<file path="src/rtl/note_scheduler.sv">
// Rhythm-game chart sequencer: walks a chart ROM, paces entries with a game-tick
// divider, and hands lane spawn requests to a valid/ready consumer.
module note_scheduler #(
  parameter int TICK_DIV = 50000,
  parameter int ADDR_W   = 8
) (
  input  logic              clk,
  input  logic              rst_n,
  input  logic              game_state,
  input  logic              start,
  output logic [ADDR_W-1:0] chart_addr,
  input  logic [15:0]       chart_data,
  output logic              spawn_valid,
  output logic [3:0]        spawn_lanes,
  input  logic              spawn_ready,
  output logic [15:0]       song_pos,
  output logic              busy,
  output logic              done
);

  localparam int DIV_W = (TICK_DIV > 2) ? $clog2(TICK_DIV) : 1;
  localparam logic [DIV_W-1:0]  DIV_LAST  = DIV_W'(TICK_DIV - 1);
  localparam logic [ADDR_W-1:0] ADDR_LAST = '1;

  typedef enum logic [2:0] {
    S_IDLE, S_FETCH, S_LOAD, S_SPAWN, S_WAIT, S_FIN
  } state_t;

  state_t            state, state_nxt;
  logic [DIV_W-1:0]  div_cnt;
  logic [11:0]       delta_cnt;
  logic              run;
  logic              tick;
  logic              start_acc;
  logic              wait_done;

  function automatic logic [15:0] sat_inc16(input logic [15:0] v);
    return (v == 16'hFFFF) ? v : v + 16'd1;
  endfunction

  // Everything outside IDLE is frozen while paused; run marks a live cycle.
  assign run       = (state != S_IDLE) && !game_state;
  assign tick      = run && (div_cnt == DIV_LAST);
  assign start_acc = (state == S_IDLE) && start;
  // A count of 1 finishes on the tick itself, so no idle cycle follows the last tick.
  assign wait_done = (delta_cnt == 12'd0) || (tick && (delta_cnt == 12'd1));

  always_ff @(posedge clk or negedge rst_n) begin
    if (!rst_n) state <= S_IDLE;
    else        state <= state_nxt;
  end

  always_comb begin
    state_nxt = state;
    case (state)
      S_IDLE:  if (start) state_nxt = S_FETCH;
      S_FETCH: if (!game_state) state_nxt = S_LOAD;
      S_LOAD:
        if (!game_state) begin
          if (chart_data == 16'h0000)         state_nxt = S_FIN;
          else if (chart_data[15:12] != 4'h0) state_nxt = S_SPAWN;
          else                                state_nxt = S_WAIT;
        end
      S_SPAWN: if (!game_state && spawn_ready) state_nxt = S_WAIT;
      S_WAIT:
        if (run && wait_done)
          state_nxt = (chart_addr == ADDR_LAST) ? S_FIN : S_FETCH;
      S_FIN:   if (!game_state) state_nxt = S_IDLE;
      default: state_nxt = S_IDLE;
    endcase
  end

  always_comb begin
    busy        = (state != S_IDLE);
    spawn_valid = (state == S_SPAWN) && !game_state;
    done        = (state == S_FIN) && !game_state;
  end

  always_ff @(posedge clk or negedge rst_n) begin
    if (!rst_n) begin
      div_cnt     <= '0;
      song_pos    <= '0;
      chart_addr  <= '0;
      delta_cnt   <= '0;
      spawn_lanes <= '0;
    end else begin
      if (start_acc)  div_cnt <= '0;
      else if (run)   div_cnt <= tick ? '0 : div_cnt + 1'b1;

      if (start_acc)  song_pos <= '0;
      else if (tick)  song_pos <= sat_inc16(song_pos);

      // The last chart slot ends the song rather than wrapping to address 0.
      if (start_acc)
        chart_addr <= '0;
      else if ((state == S_WAIT) && run && wait_done && (chart_addr != ADDR_LAST))
        chart_addr <= chart_addr + 1'b1;

      if ((state == S_LOAD) && run)
        delta_cnt <= chart_data[11:0];
      else if ((state == S_WAIT) && tick && (delta_cnt != 12'd0))
        delta_cnt <= delta_cnt - 12'd1;

      if ((state == S_LOAD) && run) spawn_lanes <= chart_data[15:12];
    end
  end

endmodule

</file>
<file path="config.mk">
export PLATFORM = ihp-sg13g2
export DESIGN_NAME = note_scheduler
export DESIGN_NICKNAME = d
export VERILOG_FILES = /design/src/rtl/note_scheduler.sv
export SDC_FILE = /design/constraint.sdc
export NUM_CORES = 1
export LEC_CHECK = 0
export ABC_AREA = 1
export BUFFER_PORTS_ARGS = -buffer_cell sg13g2_buf_2
export CORE_MARGIN = 25
export CORE_UTILIZATION = 25
export DETAILED_ROUTE_END_ITERATION = 7
export PLACE_DENSITY_LB_ADDON = 0.12
export RECOVER_POWER = 50
export SLEW_MARGIN = 20
export SYNTH_ARGS = -nofsm -noshare
export SYNTH_HDL_FRONTEND = slang
export SYNTH_SLANG_ARGS = --single-unit
</file>
<file path="constraint.sdc">
create_clock -name clk -period 3.93 [get_ports clk]
set_clock_uncertainty 0.15 [all_clocks]
set_input_delay 0.786 -clock clk [delete_from_list [all_inputs] [get_ports clk]]
set_output_delay 0.786 -clock clk [all_outputs]
set_load 0.05 [all_outputs]
</file>
Yosys cells after proc, flatten, opt, wreduce, memory -nomap -nowiden:

Index checks and enable logic that the tools add are counted.

* add/sub/neg operators: 4
* multipliers: 0
* divide/modulo/power cells: 0
* $lt $le $gt $ge: 0
* eq/ne operators: 17
* shift operators: 0
* multiplexer cells: 20
* bitwise gates (word level): 0
* reduce and logical (&&, ||, !) cells: 28

Operators by type and width (number)
* $mux W16: 6
* $add A16 B1 Y16 const B: 2
* $eq A16 B16 Y1 const B: 2
* $mux W3: 9
* $mux W12: 2
* $pmux W3 S6: 1
* $logic_not A16 Y1: 1
* $mux W8: 2
* $logic_and A1 B1 Y1: 14
* $ne A2 B2 Y1 const B: 7
* $eq A12 B1 Y1 const B: 1
* $logic_not A12 Y1: 1
* $reduce_bool A12 Y1: 1
* $sub A12 B1 Y12 const B: 1
* $add A8 B1 Y8 const B: 1
* $eq A8 B8 Y1 const B: 1
* $ne A8 B8 Y1 const B: 1
* $reduce_bool A2 Y1: 4
* $eq A3 B2 Y1 const B: 2
* $eq A3 B3 Y1 const B: 2
* $reduce_and A6 Y1: 1
* $reduce_bool A4 Y1: 1
* $eq A3 B1 Y1 const B: 1
* $logic_not A3 Y1: 1
* other kinds (4): 4

* register bits: 59
* bits in latches: 0
* RAM bits: 0
* ROM bits: 0
* input port bits: 21
* word-level logic and storage cells: 75
* memories: 0

Logic depth before layout (Yosys ltp):

Gate-level depths: netlist of run 1.

* depth in word-level cells: 9
* mapped depth: 15

Worst setup path before layout of run 1:

OpenSTA, ideal clock, no wires.

* kind: in2out
* from: input game_state
* to: output done
* data arrival time: 1.282 ns
* slack: 1.712 ns
* stages: 1
* path through: nor3_1

* word-level cells in the longest chain between the ends: 2

Ends and longest elaborated chain
* start: declaration: line 9 `input logic game_state,`
* $logic_not A1 Y1: line 76 `done = (state == S_FIN) && !game_state;`
* $logic_and A1 B1 Y1: line 76
* end: declaration: line 18 `output logic done`

Every way passes these cells.

Final worst setup path of run 1:

* from: register song_pos[0]
* to: register song_pos[1]

* word-level cells in the longest chain between the ends: 4

Ends and longest elaborated chain
* start: declaration: line 16 `output logic [15:0] song_pos,`
* start signal: assignment: line 91 `else if (tick) song_pos <= sat_inc16(song_pos);`
* $add A16 B1 Y16: line 38 `return (v == 16'hFFFF) ? v : v + 16'd1;`
* $mux W16: line 38
* $mux W16: line 91
* $mux W16: line 90 `if (start_acc) song_pos <= '0;`

Several ways; a longest one is shown, not always the timed one. The select of a mux whose other input is x is not followed.
A chain may end at the register's enable or synchronous reset.

==> results by stage, run 1 <==
Route:
- In the routed layout, each cell is associated on average with a via count of 5.84.
- The DRC violation count after routing is 0.
- The antenna violation net count after detailed routing is 0.
- The per-cell routed wire length is 25.2 µm.
- The detailed-router iteration count before antenna repair is 4.
- The number of DRC markers after the initial detailed-route iteration is 122.
- The routed layout has 3120 vias.
- Wires add up to 13500 µm.

Clock network:
- The CTS tree is done.
- In this run, CTS created clock tree buffers numbering 17.
- The clock-pin slew on the worst setup and hold paths is 30 ps.
- After clock tree synthesis, the repair step resized 0 gates.
- The clock root buffer is buf_8.
- The tree built by TritonCTS fans out to 59 sinks.
- The clock latency of the later-clocked register in the worst-skew pair is 290 ps.
- Buffers inserted to repair hold after CTS numbered 0.
- The clock passes through at most 2 buffers.
- Buffers added to address setup during post-CTS repair amount to 0.
- The H-tree generated during clock tree synthesis spans 4 levels.

Status:
- The checks that failed: max-fanout violations.
- The flow ran to the end, but the final reports show violations.

Synthesis:
- Of the post-synthesis cell area, the dominant cell type holds 0.472.
- The flop and latch count out of synthesis is 59.
- The synthesized instance count is 447.
- The biggest area contributor in the post-synthesis netlist is dfrbpq_1.
- Synthesis instantiated 26 different standard cells from the library.
- Ranked by total cell area, the synthesized netlist is headed by dfrbpq_1, nand2_1, inv_1.
- For this run, the number of Yosys warnings is 1.
- Of the synthesized area, sequential elements account for 0.472.
- The number of nets handed over by synthesis was 468.
- After synthesis the cells add up to 0.00613 mm².
- The post-synthesis area per instance is 13.7 µm².

Timing:
- The shortest period the worst path allows is 2310 ps.
- The number of hold violations in the final report is 0.
- Setup repair after global routing left no endpoint under its margin.
- The maximum clock frequency is 432 MHz.
- The final count of pins violating max slew is 0.
- The share of the clock period used by the worst path after layout is 0.588.
- The worst-case hold slack is 141 ps.
- At the pin with the least slew margin, the transition time is 415 ps.
- Setup violations remaining at the end of the flow were counted as 0.
- In the post-route analysis, the smallest setup slack over all paths is 1620 ps.
- The worst slew margin relative to its limit is 0.834.
- The max-fanout violation count came to 1.
- The final sum of negative setup slack is 0 ps.

Power and ir drop:
- For this design the ratio of total power to cell area is 357 mW/mm².
- The static power due to leakage is 1080 nW.
- The worst supply voltage drop on vdd is 0.00477 V.
- The total chip power is 2.64 mW.

Worst setup path:
- Data arrives at the worst endpoint at 2340 ps.
- The worst setup path is of the reg -> reg kind.
- The worst setup path is launched from a register.
- In this run the worst path has a maximum fanout of 8.
- The endpoint required time on the critical path is 3950 ps.
- STA classifies the critical path endpoint as a register.
- Setup slack on the worst reg-to-reg path comes out at 1620 ps.

Min path:
- The tightest min-delay check is of the reg -> reg type.

Finish:
- The repair_antennas step left the layout with diodes totalling 0.
- The fraction of layout cells with a size suffix above 1 is 0.129.
- The area growth from synthesis to layout is 21.0%.
- The library cells used most frequently in the layout, excluding fill and tap cells, are nand2_1, inv_1, dfrbpq_1.
- With fillers left out, the area of the finished cells amounts to 0.00741 mm².
- The most frequent standard cell in the layout excluding fill and tap cells is nand2_1.
- The net count of the finished layout is 552.

Place:
- The quantity of I/O buffers inserted on ports is 51.
- The post-detailed-placement half-perimeter wirelength is 10700 µm.
- The worst setup timing slack at the placement stage is 1420 ps.
- The area of placed instances is 0.00667 mm².
- The congestion estimate from routability-driven global placement came to 0.497.

Global routing:
- The number of antenna violations at the first check in global routing is 0.
- The number of global-route vias before repair was 3283.
- For this run the aggregate overflow at the end of global routing stands at 0.
- The global-route track usage on Metal3 is 0.0764.
- For this run, global-route usage on Metal2 was measured as 0.106.
- Entering global routing, the biggest net connects 17 pins.
- The fraction of Metal4 tracks used by global routing is 0.
- The first global-routing pass estimated 21500 µm of wire.
- The overall global routing resource usage is 0.0449.
- The global routing stage identified its most utilized layer as Metal2.

Die:
- The total number of placement rows is 41.
- 52 I/O pins were placed.
- For this configuration, the core starts out at a cell density of 0.254.
- The number of tap instances is 0.
- From bottom edge to top edge, the die measures 207 µm.
- The die extent in x is 207 µm.
- The die outline area is 0.0427 mm².
- The region available for standard cell placement spans 0.0242 mm².

Flow run:
- Max-cap violations in this run came to 0.
==> cell type report <==
cell class              instances  area (µm²)
flip-flops and latches         59        2890
inverters                      65         354
clock inverters                 5        27.2
clock buffers                  17         749
repair buffers                 75         601
multi-input cells             313        2790
fillers                      1655       16800
==> cells in the mapped netlist <==
cell type / count
xnor2_1: 3
o21ai_1: 30
buf_8: 1
and3_1: 2
nand4_1: 6
buf_1: 7
buf_2: 2
nand2_2: 14
nor2_1: 46
xor2_1: 1
nor3_2: 4
inv_1: 65
nand3b_1: 1
a21oi_1: 31
nor3_1: 32
nor2b_1: 1
nor2_2: 3
nand2b_1: 6
nand2_1: 78
nor4_1: 8
and4_1: 2
nand3_1: 36
a21o_1: 2
a22oi_1: 3
dfrbpq_1: 59
mux2_1: 4
==> logic make-up after synthesis <==
logic type,count (synthesis),share of synthesized area
xor gates and xnor gates,4,0.00947
buffers and inverters,75,0.0728
muxes,4,0.0118
and+or+nand+nor,239,0.335
AOI/OAI and AO/OA,66,0.0997
DFF,59,0.472
==> state kept, by name, summed over array words and instances, names as in the netlist <==
signal	count
delta_cnt	12
chart_addr	8
song_pos	16
div_cnt	16
state	3
spawn_lanes	4
==> critical path: stages (launching register included) <==
cell and delay, ps:
dfrbpq_1 240, nand2_2 100, nor3_2 140, nand4_1 220, nor3_2 200, nand4_1 180, nor3_2 140, nand3_1 280
nand2_2 200, buf_1 240, nand2_1 80, nand2_1 40
==> report_power, final <==
group / total [mW] / internal, mW / switching, mW
Clock: 0.847 / 0.611 / 0.234
Combinational: 0.638 / 0.194 / 0.444
Sequential: 1.16 / 1.05 / 0.104
==> per-stage QoR <==
stage	utilization	instances
after floorplan	-	447
after CTS	0.308	534
final	0.307	534
after detailed placement	0.276	512
after global routing	0.307	534
after global placement	0.276	512
==> metal layers <==
metal   up-vias  wire length (µm)
Metal5        -                 0
Metal4        0               102
Metal2     1405              7170
Metal3       22              6200
Metal1     1693                 -
==> final timing paths <==
| path | start | end | cells after the start |
|---|---|---|---|
| setup / recovery | song_pos[0] | song_pos[1] | 11 |
| hold / removal | div_cnt[1] | div_cnt[1] | 2 |
| setup reg to reg | song_pos[0] | song_pos[1] | 11 |
| hold reg to reg | div_cnt[1] | div_cnt[1] | 2 |
| max in group asynchronous | rst_n | chart_addr[1] | 4 |
| min in group asynchronous | rst_n | song_pos[14] | 2 |
Power figures use the tool's default switching activity.
==> run 2: changes to the inputs <==
--- a/config.mk
+++ b/config.mk
@@ -5,7 +5,7 @@
 export SDC_FILE = /design/constraint.sdc
 export NUM_CORES = 1
 export LEC_CHECK = 0
-export ABC_AREA = 1
+export ABC_AREA = 0
 export BUFFER_PORTS_ARGS = -buffer_cell sg13g2_buf_2
 export CORE_MARGIN = 25
 export CORE_UTILIZATION = 25
==> constraint.sdc (replaced) <==
create_clock -name clk -period 2.24 [get_ports clk]
set_clock_uncertainty 0.15 [all_clocks]
set_input_delay 0.448 -clock clk [delete_from_list [all_inputs] [get_ports clk]]
set_output_delay 0.448 -clock clk [all_outputs]
set_load 0.05 [all_outputs]
==> run 2 against run 1 <==
The run still ends with max-fanout violations unresolved. Combinational power is 9.6% higher. Critical path depth is 8 lower. Sequential cell count stayed put. Sequential power up 57%. Worst hold slack improved by 17 ps. Largest power group unchanged.
==> results by stage, run 2 <==
Synthesis:
- The synthesized netlist net count came to 414 (was 468).
- The synthesized-area fraction occupied by ao, oa, aoi and oai cells is 0.0908 (was 0.0997).
- The multiplexer share of the synthesized area was 0.0487 (was 0.0118).
- The simple logic cell fraction of the synthesized area is 0.319 (was 0.335).
- Commonest cells in the synthesized netlist: dfrbpq_1, nor2_1, a21oi_1, o21ai_1, nand4_1 (was nand2_1, inv_1, dfrbpq_1).
- The post-synthesis area per instance was 16.1 µm² (was 13.7 µm²).
- The xor and xnor fraction of the mapped netlist area is 0.0344 (was 0.00947).
- The combinational family with the most area after synthesis is simple AND/OR/NAND/NOR gates (unchanged).
- The predominant post-synthesis flop cell is dfrbpq_1 (unchanged).
- The area share of the largest cell type after synthesis was 0.456 (was 0.472).
- The synthesized instance count is 393 (was 447).
- The number of distinct standard cells referenced by the synthesized netlist is 33 (was 26).
- The fraction of the yosys area taken by sequential cells came to 0.456 (was 0.472).
- The total of warnings raised by yosys is 1 (unchanged).
- The library cell with the largest summed area after synthesis is dfrbpq_1 (unchanged).
- The flop and latch count out of synthesis is 59 (unchanged).
- The summed instance area of the synthesized netlist is 0.00634 mm² (was 0.00613 mm²).
- Largest cells by area after synthesis: dfrbpq_1, mux2_1, nor2_1 (was dfrbpq_1, nand2_1, inv_1).
- The most numerous cell in the Yosys netlist is dfrbpq_1 (was nand2_1).

Finish:
- The final-stage net count is 498 (was 552).
- Commonest cells after routing, fill and taps aside: dfrbpq_1, buf_1, nor2_1 (was nand2_1, inv_1, dfrbpq_1).
- The fraction of layout cells with a size suffix above 1 is 0.133 (was 0.129).
- Leading registers by flop count: div_cnt x16, song_pos x16, delta_cnt x12 (unchanged).
- The most frequent standard cell in the layout excluding fill and tap cells is dfrbpq_1 (was nand2_1).
- The area growth from synthesis to layout was 19.8% (was 21.0%).
- The antenna diode count is 0 (unchanged).
- The number of cells in the finished layout apart from fillers is 480 (was 534).

Clock network:
- The clock-pin slew on the worst setup and hold paths was 30 ps (about the same).
- The CTS buffer count is 17 (unchanged).
- The CTS tree was done (unchanged).
- The clock root buffer is buf_8 (unchanged).
- The maximum buffer depth of the clock tree is 2 (unchanged).
- The number of resized instances in the post-cts repair step was 0 (unchanged).
- The count of clock tree sinks is 59 (unchanged).
- The number of buffers added for setup after CTS is 0 (unchanged).
- The number of levels in the clock H-tree was 4 (unchanged).
- The clock latency of the later-clocked register in the worst-skew pair is 300 ps (was 290 ps).
- The number of hold buffers added after CTS is 0 (unchanged).

Worst setup path:
- The reg-to-reg startpoint is div_cnt[7] (was song_pos[0]).
- The largest incremental delay on the critical path is 380 ps (was 280 ps).
- The arrival time of the worst setup path is 1130 ps (was 2340 ps).
- The largest fanout on the critical path is 7 (was 8).
- The type of the worst setup path is reg -> out (was reg -> reg).
- The endpoint kind of the worst setup timing path is an output pin (was register).
- The endpoint required time on the critical path came to 1640 ps (was 3950 ps).
- Cell breakdown of the critical path: nor3_1 -> inv_1 -> buf_2 (was nand2_2 -> nor3_2 -> nand4_1 -> nor3_2 -> nand4_1 -> nor3_2 -> nand3_1 -> nand2_2 -> buf_1 -> nand2_1 -> nand2_1).
- The total buffers and inverters traversed by the critical path is 2 (was 1).
- The startpoint type of the worst setup path is a register (unchanged).
- The worst-path cell with the longest stage delay is nor3_1 (was nand3_1).
- The count of cells along the worst register-to-register path is 6 (was 11).
- The critical path startpoint is state[1] (was song_pos[0]).
- The depth of the critical timing path with buffers and inverters included is 3 (was 11).
- The largest delay contributor family on the critical path is simple AND/OR/NAND/NOR gates (unchanged).

Timing:
- The count of final setup violators came to 0 (unchanged).
- The worst slew margin relative to its limit was 0.821 (was 0.834).
- The slew at the pin closest to its max-slew limit is 448 ps (was 415 ps).
- Of the available clock period, the critical path in the final layout requires 0.774.
- The final count of pins violating max slew is 0 (unchanged).
- The number of hold violations in the final report is 0 (unchanged).
- The final sum of negative setup slack is 0 ps (unchanged).
- The shortest period the worst path allows is 1730 ps.
- The max-fanout violation count is 1 (unchanged).
- Static timing analysis puts the maximum clock frequency at 577 MHz.
- RSZ-0062 raised after global routing: false (unchanged).
- The worst-case hold slack was 158 ps (was 141 ps).

Power and ir drop:
- The portion of total power attributed to combinational logic is 0.175 (was 0.241).
- The power share of the sequential group is 0.454 (was 0.439).
- The switching component of the power is 0.956 mW (was 0.783 mW).
- The power share of the clock group is 0.371 (was 0.320).
- The worst supply voltage drop on vdd is 0.00545 V (was 0.00477 V).
- The design internal power is 3.05 mW (was 1.86 mW).
- The static power due to leakage is 1090 nW (was 1080 nW).
- The fraction of power spent switching nets came to 0.239 (was 0.296).
- The power density over the cells was 527 mW/mm² (was 357 mW/mm²).

Route:
- The final routed wirelength across all metal layers was 13800 µm (was 13500 µm).
- The antenna violation net count after detailed routing is 0 (unchanged).
- The Metal2 wire length is 7710 µm (was 7170 µm).
- The per-cell routed wire length came to 28.8 µm (was 25.2 µm).
- The number of vias per cell is 6.31 (was 5.84).
- The number of DRC markers after the initial detailed-route iteration was 134 (was 122).
- The DRC violation count after routing is 0 (unchanged).
- The detailed-router iteration count before antenna repair is 4 (unchanged).
- The highest metal layer with signal wires was Metal4 (unchanged).
- The count of vias placed by the detailed router is 3028 (was 3120).
- The wire length on Metal3 is 6010 µm (was 6200 µm).
- The total Metal4 wirelength after detailed routing is 100 µm (was 102 µm).

Die:
- The I/O pin count was 52 (unchanged).
- The total number of placement rows was 41 (unchanged).
- The die outline area is 0.0438 mm² (was 0.0427 mm²).
- The starting density of the core is 0.258 (was 0.254).
- The core footprint was 0.0245 mm² (was 0.0242 mm²).
- The die extent in x is 209 µm (was 207 µm).
- The y dimension of the die came to 209 µm (was 207 µm).
- The number of tap instances is 0 (unchanged).

Place:
- The post-detailed-placement half-perimeter wirelength came to 10700 µm (about the same).
- The final estimated routing congestion in global placement is 0.492 (was 0.497).
- The number of cells after detailed placement is 458 (was 512).
- The quantity of I/O buffers inserted on ports is 51 (unchanged).

Global routing:
- The pin count of the biggest net entering global routing was 17 (unchanged).
- The global-route wire length before repair is 21600 µm (was 21500 µm).
- The remaining global-route overflow was 0 (unchanged).
- The overall global routing resource usage came to 0.0429 (was 0.0449).
- The number of antenna violations at the first check in global routing was 0 (unchanged).
- The number of global-route vias before repair is 3167 (was 3283).

Min path:
- The hold path startpoint was chart_addr[7] (was div_cnt[1]).
- The class of the worst hold path is reg -> reg (unchanged).
- The number of instances on the worst hold path is 2 (unchanged).

Flow run:
- The max capacitance violation total is 0 (unchanged).

Status:
- Status: finished with violations (unchanged).
- Violations in the final reports: max-fanout violations (unchanged).
run 2: final timing paths:
path | end | slack (ps)
worst min register to register | chart_addr[7] | 160
worst min-delay path | chart_addr[7] | 160
max in group asynchronous | song_pos[6] | 1140
worst max-delay path | busy | 510
min in group asynchronous | div_cnt[12] | 470
worst max register to register | delta_cnt[8] | 520
run 2: through the flow:
| step | total power, mW | utilization | instance area [µm²] | setup WS [ps] |
|---|---|---|---|---|
| after global routing | 4.19 | 0.309 | 7590 | 345 |
| after detailed placement | 2.55 | 0.279 | 6840 | 421 |
| after floorplan | 2.33 | - | 6340 | 609 |
| after CTS | 4.05 | 0.310 | 7620 | 418 |
| after global placement | 2.55 | 0.279 | 6840 | 457 |
| final | 4.00 | 0.309 | 7590 | 507 |
run 2: cell families after synthesis:
group / Yosys count
buffers and inverters: 41
multiplexers: 17
flip-flops: 59
AO/OA/AOI/OAI: 58
AND/OR/NAND/NOR: 203
XOR/XNOR: 15
run 2: power groups by stage:
stage | registers (mW) | clock network, mW | logic (mW)
floorplan | 1.86 | 0 | 0.476
global placement | 1.83 | 0 | 0.715
detailed placement | 1.83 | 0 | 0.718
CTS | 1.82 | 1.51 | 0.718
global route | 1.84 | 1.56 | 0.785
finish | 1.82 | 1.49 | 0.699
run 2: layout make-up:
cell class	count	area [µm²]
inverters	21	114
fillers	1663	17000
multi-input cells	293	3120
repair buffers	85	689
clock buffers	17	749
flip-flops and latches	59	2890
clock inverters	5	27.2
run 2: metal layers:
layer	up-vias	track usage
Metal5	-	0
Metal4	0	0
Metal3	30	0.0683
Metal2	1374	0.108
Metal1	1624	-
run 2: tightest hold or removal path, stage by stage (launching register included):
cell      delay, ps
dfrbpq_1        190
inv_1            40
a21oi_1          50
==> run 3: changes to the inputs <==
==> constraint.sdc (replaced) <==
create_clock -name clk -period 1.6 [get_ports clk]
set_clock_uncertainty 0.15 [all_clocks]
set_input_delay 0.32 -clock clk [delete_from_list [all_inputs] [get_ports clk]]
set_output_delay 0.32 -clock clk [all_outputs]
set_load 0.05 [all_outputs]
==> run 3 against run 2 <==
Worst setup slack got worse by 440 ps. Sequential share of layout area fell by 2.1 points. Sequential cell count did not move. Utilization rose by 1.8 points. Non-clock buffer count rose by 35. Register-to-register slack got worse by 450 ps. Critical path type is now reg -> reg. Clock power rose by 40%. Clock-buffer cell count did not move. Combinational power rose by 70%. Routed wire length rose by 0.64%. The run still ends with max-fanout violations unresolved. Largest power group unchanged. Worst hold slack got worse by 110 ps.
==> results by stage, run 3 (same netlist as run 2, synthesis figures left out) <==
Timing:
- The maximum clock frequency is 654 MHz.
- The final sum of negative setup slack is 0 ps (unchanged).
- The count of final setup violators was 0 (unchanged).
- The setup slack after layout is 71.8 ps (was 507 ps).
- The final count of pins violating max slew was 0 (unchanged).
- The worst-case hold slack is 45.8 ps (was 158 ps).
- The max-fanout violation count is 1 (unchanged).
- The worst slew margin relative to its limit is 0.886 (was 0.821).
- The shortest period the worst path allows is 1530 ps.
- The slew at the pin closest to its max-slew limit is 285 ps (was 448 ps).
- The number of hold violations in the final report is 0 (unchanged).
- The share of the clock period used by the worst path after layout is 0.955.

Place:
- The quantity of I/O buffers inserted on ports is 51 (unchanged).
- The worst setup timing slack at the placement stage is 56.5 ps (was 421 ps).
- The final estimated routing congestion in global placement is 0.493 (was 0.492).
- The number of cells after detailed placement came to 489 (was 458).
- The post-detailed-placement half-perimeter wirelength was 10800 µm (was 10700 µm).
- The area of placed instances is 0.00721 mm² (was 0.00684 mm²).

Global routing:
- The remaining global-route overflow came to 0 (unchanged).
- The number of antenna violations at the first check in global routing is 0 (unchanged).
- The overall global routing resource usage is 0.0436 (was 0.0429).
- The pin count of the biggest net entering global routing was 17 (unchanged).
- The global-route wire length before repair is 21900 µm (was 21600 µm).
- The number of global-route vias before repair is 3368 (was 3167).

Power and ir drop:
- The power share of the sequential group is 0.435 (was 0.454).
- The static power due to leakage is 1070 nW (was 1090 nW).
- The worst supply voltage drop on vdd came to 0.00918 V (was 0.00545 V).
- The power density over the cells is 719 mW/mm² (was 527 mW/mm²).
- The total chip power is 5.78 mW (was 4.00 mW).
- The switching component of the power is 1.39 mW (was 0.956 mW).
- The design internal power is 4.39 mW (was 3.05 mW).
- The power share of the clock group was 0.360 (was 0.371).
- The portion of total power attributed to combinational logic is 0.206 (was 0.175).
- The fraction of power spent switching nets came to 0.240 (was 0.239).

Clock network:
- The number of hold buffers added after CTS is 0 (unchanged).
- The number of levels in the clock H-tree is 4 (unchanged).
- The CTS tree is done (unchanged).
- The maximum buffer depth of the clock tree came to 2 (unchanged).
- The clock root buffer is buf_8 (unchanged).
- The clock latency of the later-clocked register in the worst-skew pair is 290 ps (was 300 ps).
- The count of clock tree sinks is 59 (unchanged).
- The clock-pin slew on the worst setup and hold paths is 30 ps (about the same).
- The CTS buffer count was 17 (unchanged).

Status:
- Violations in the final reports: max-fanout violations (unchanged).
- Status: finished with violations (unchanged).

Finish:
- The final-stage net count is 533 (was 498).
- The sequential standard cell area came to 0.00289 mm² (unchanged).
- The fraction of layout cells with a size suffix above 1 is 0.173 (was 0.133).
- The area used by multi-input combinational logic is 0.00314 mm² (was 0.00312 mm²).
- The most frequent standard cell in the layout excluding fill and tap cells is buf_1 (was dfrbpq_1).
- The number of cells in the finished layout apart from fillers came to 515 (was 480).
- The number of filler cells placed in the layout is 1652 (was 1663).
- Leading registers by flop count: div_cnt x16, song_pos x16, delta_cnt x12 (unchanged).
- The antenna diode count is 0 (unchanged).
- The area of all placed cells without fillers is 0.00804 mm² (was 0.00759 mm²).
- Commonest cells after routing, fill and taps aside: buf_1, dfrbpq_1, buf_2 (was dfrbpq_1, buf_1, nor2_1).
- The post-route core utilization is 0.328 (was 0.309).
- The area growth from synthesis to layout is 26.9% (was 19.8%).

Worst setup path:
- The endpoint required time on the critical path is 1620 ps (was 1640 ps).
- The largest fanout on the critical path is 5 (was 7).
- The startpoint type of the worst setup path is a register (unchanged).
- The arrival time of the worst setup path was 1550 ps (was 1130 ps).
- The endpoint kind of the worst setup timing path is a register (was output pin).
- The type of the worst setup path is reg -> reg (was reg -> out).

Route:
- The highest metal layer with signal wires is Metal4 (unchanged).
- The number of vias per cell came to 6.05 (was 6.31).
- The final routed wirelength across all metal layers was 13900 µm (was 13800 µm).
- The number of DRC markers after the initial detailed-route iteration is 115 (was 134).
- The wire length on Metal3 is 6190 µm (was 6010 µm).
- The per-cell routed wire length is 27.0 µm (was 28.8 µm).
- The detailed-router iteration count before antenna repair came to 4 (unchanged).
- The count of vias placed by the detailed router came to 3118 (was 3028).
- The antenna violation net count after detailed routing is 0 (unchanged).
- The DRC violation count after routing came to 0 (unchanged).
- The Metal2 wire length was 7640 µm (was 7710 µm).
- The total Metal4 wirelength after detailed routing was 81 µm (was 100 µm).

Flow run:
- The max capacitance violation total is 0 (unchanged).

Die:
- The total number of placement rows was 41 (unchanged).
- The die extent in x came to 209 µm (unchanged).
- The y dimension of the die came to 209 µm (unchanged).
- The number of tap instances is 0 (unchanged).
- The starting density of the core is 0.258 (unchanged).
- The I/O pin count is 52 (unchanged).
- The core footprint is 0.0245 mm² (unchanged).
- The die outline area is 0.0438 mm² (unchanged).

Min path:
- The class of the worst hold path is in -> reg (was reg -> reg).
run 3: power by group through the flow:
stage / registers, mW / clock network, mW / logic, mW
5_1_grt: 2.54 / 2.18 / 1.33
4_1_cts: 2.51 / 2.12 / 1.19
3_3_place_gp: 2.52 / 0 / 1.19
6_report: 2.51 / 2.08 / 1.19
2_1_floorplan: 2.60 / 0 / 0.667
3_5_place_dp: 2.53 / 0 / 1.18
run 3: what timing repair did:
action,4_1_cts,5_1_grt
setup buffers,0,4
gates resized for setup,0,10
endpoints found under the setup margin,0,15
hold endpoints to repair,0,0
run 3: worst paths after layout:
kind	from	endpoint	slack [ps]	cells past startpoint
setup / recovery	div_cnt[5]	song_pos[13]	70	7
hold / removal	chart_data[0]	delta_cnt[0]	50	3
setup reg to reg	div_cnt[5]	song_pos[13]	70	7
hold reg to reg	chart_addr[7]	chart_addr[7]	150	2
max in group asynchronous	rst_n	delta_cnt[11]	520	3
min in group asynchronous	rst_n	chart_addr[4]	210	1
run 3: cell type report:
| cell class | count | area share |
|---|---|---|
| multi-input cells | 293 | 0.391 |
| repair buffers | 120 | 0.139 |
| inverters | 21 | 0.0142 |
| flip-flops and latches | 59 | 0.359 |
| clock buffers | 17 | 0.0932 |
| clock inverters | 5 | 0.00338 |
run 3: layer usage:
layer	vias to the layer above	track usage
Metal1	1698	-
Metal2	1403	0.105
Metal3	17	0.0728
Metal4	0	0
Metal5	-	0
run 3: critical path: stages, from the launching register on:
cell	delay, ps
dfrbpq_1	220
nor2_1	100
buf_2	110
nand4_1	190
buf_2	140
or4_1	260
or3_1	170
a21oi_1	70
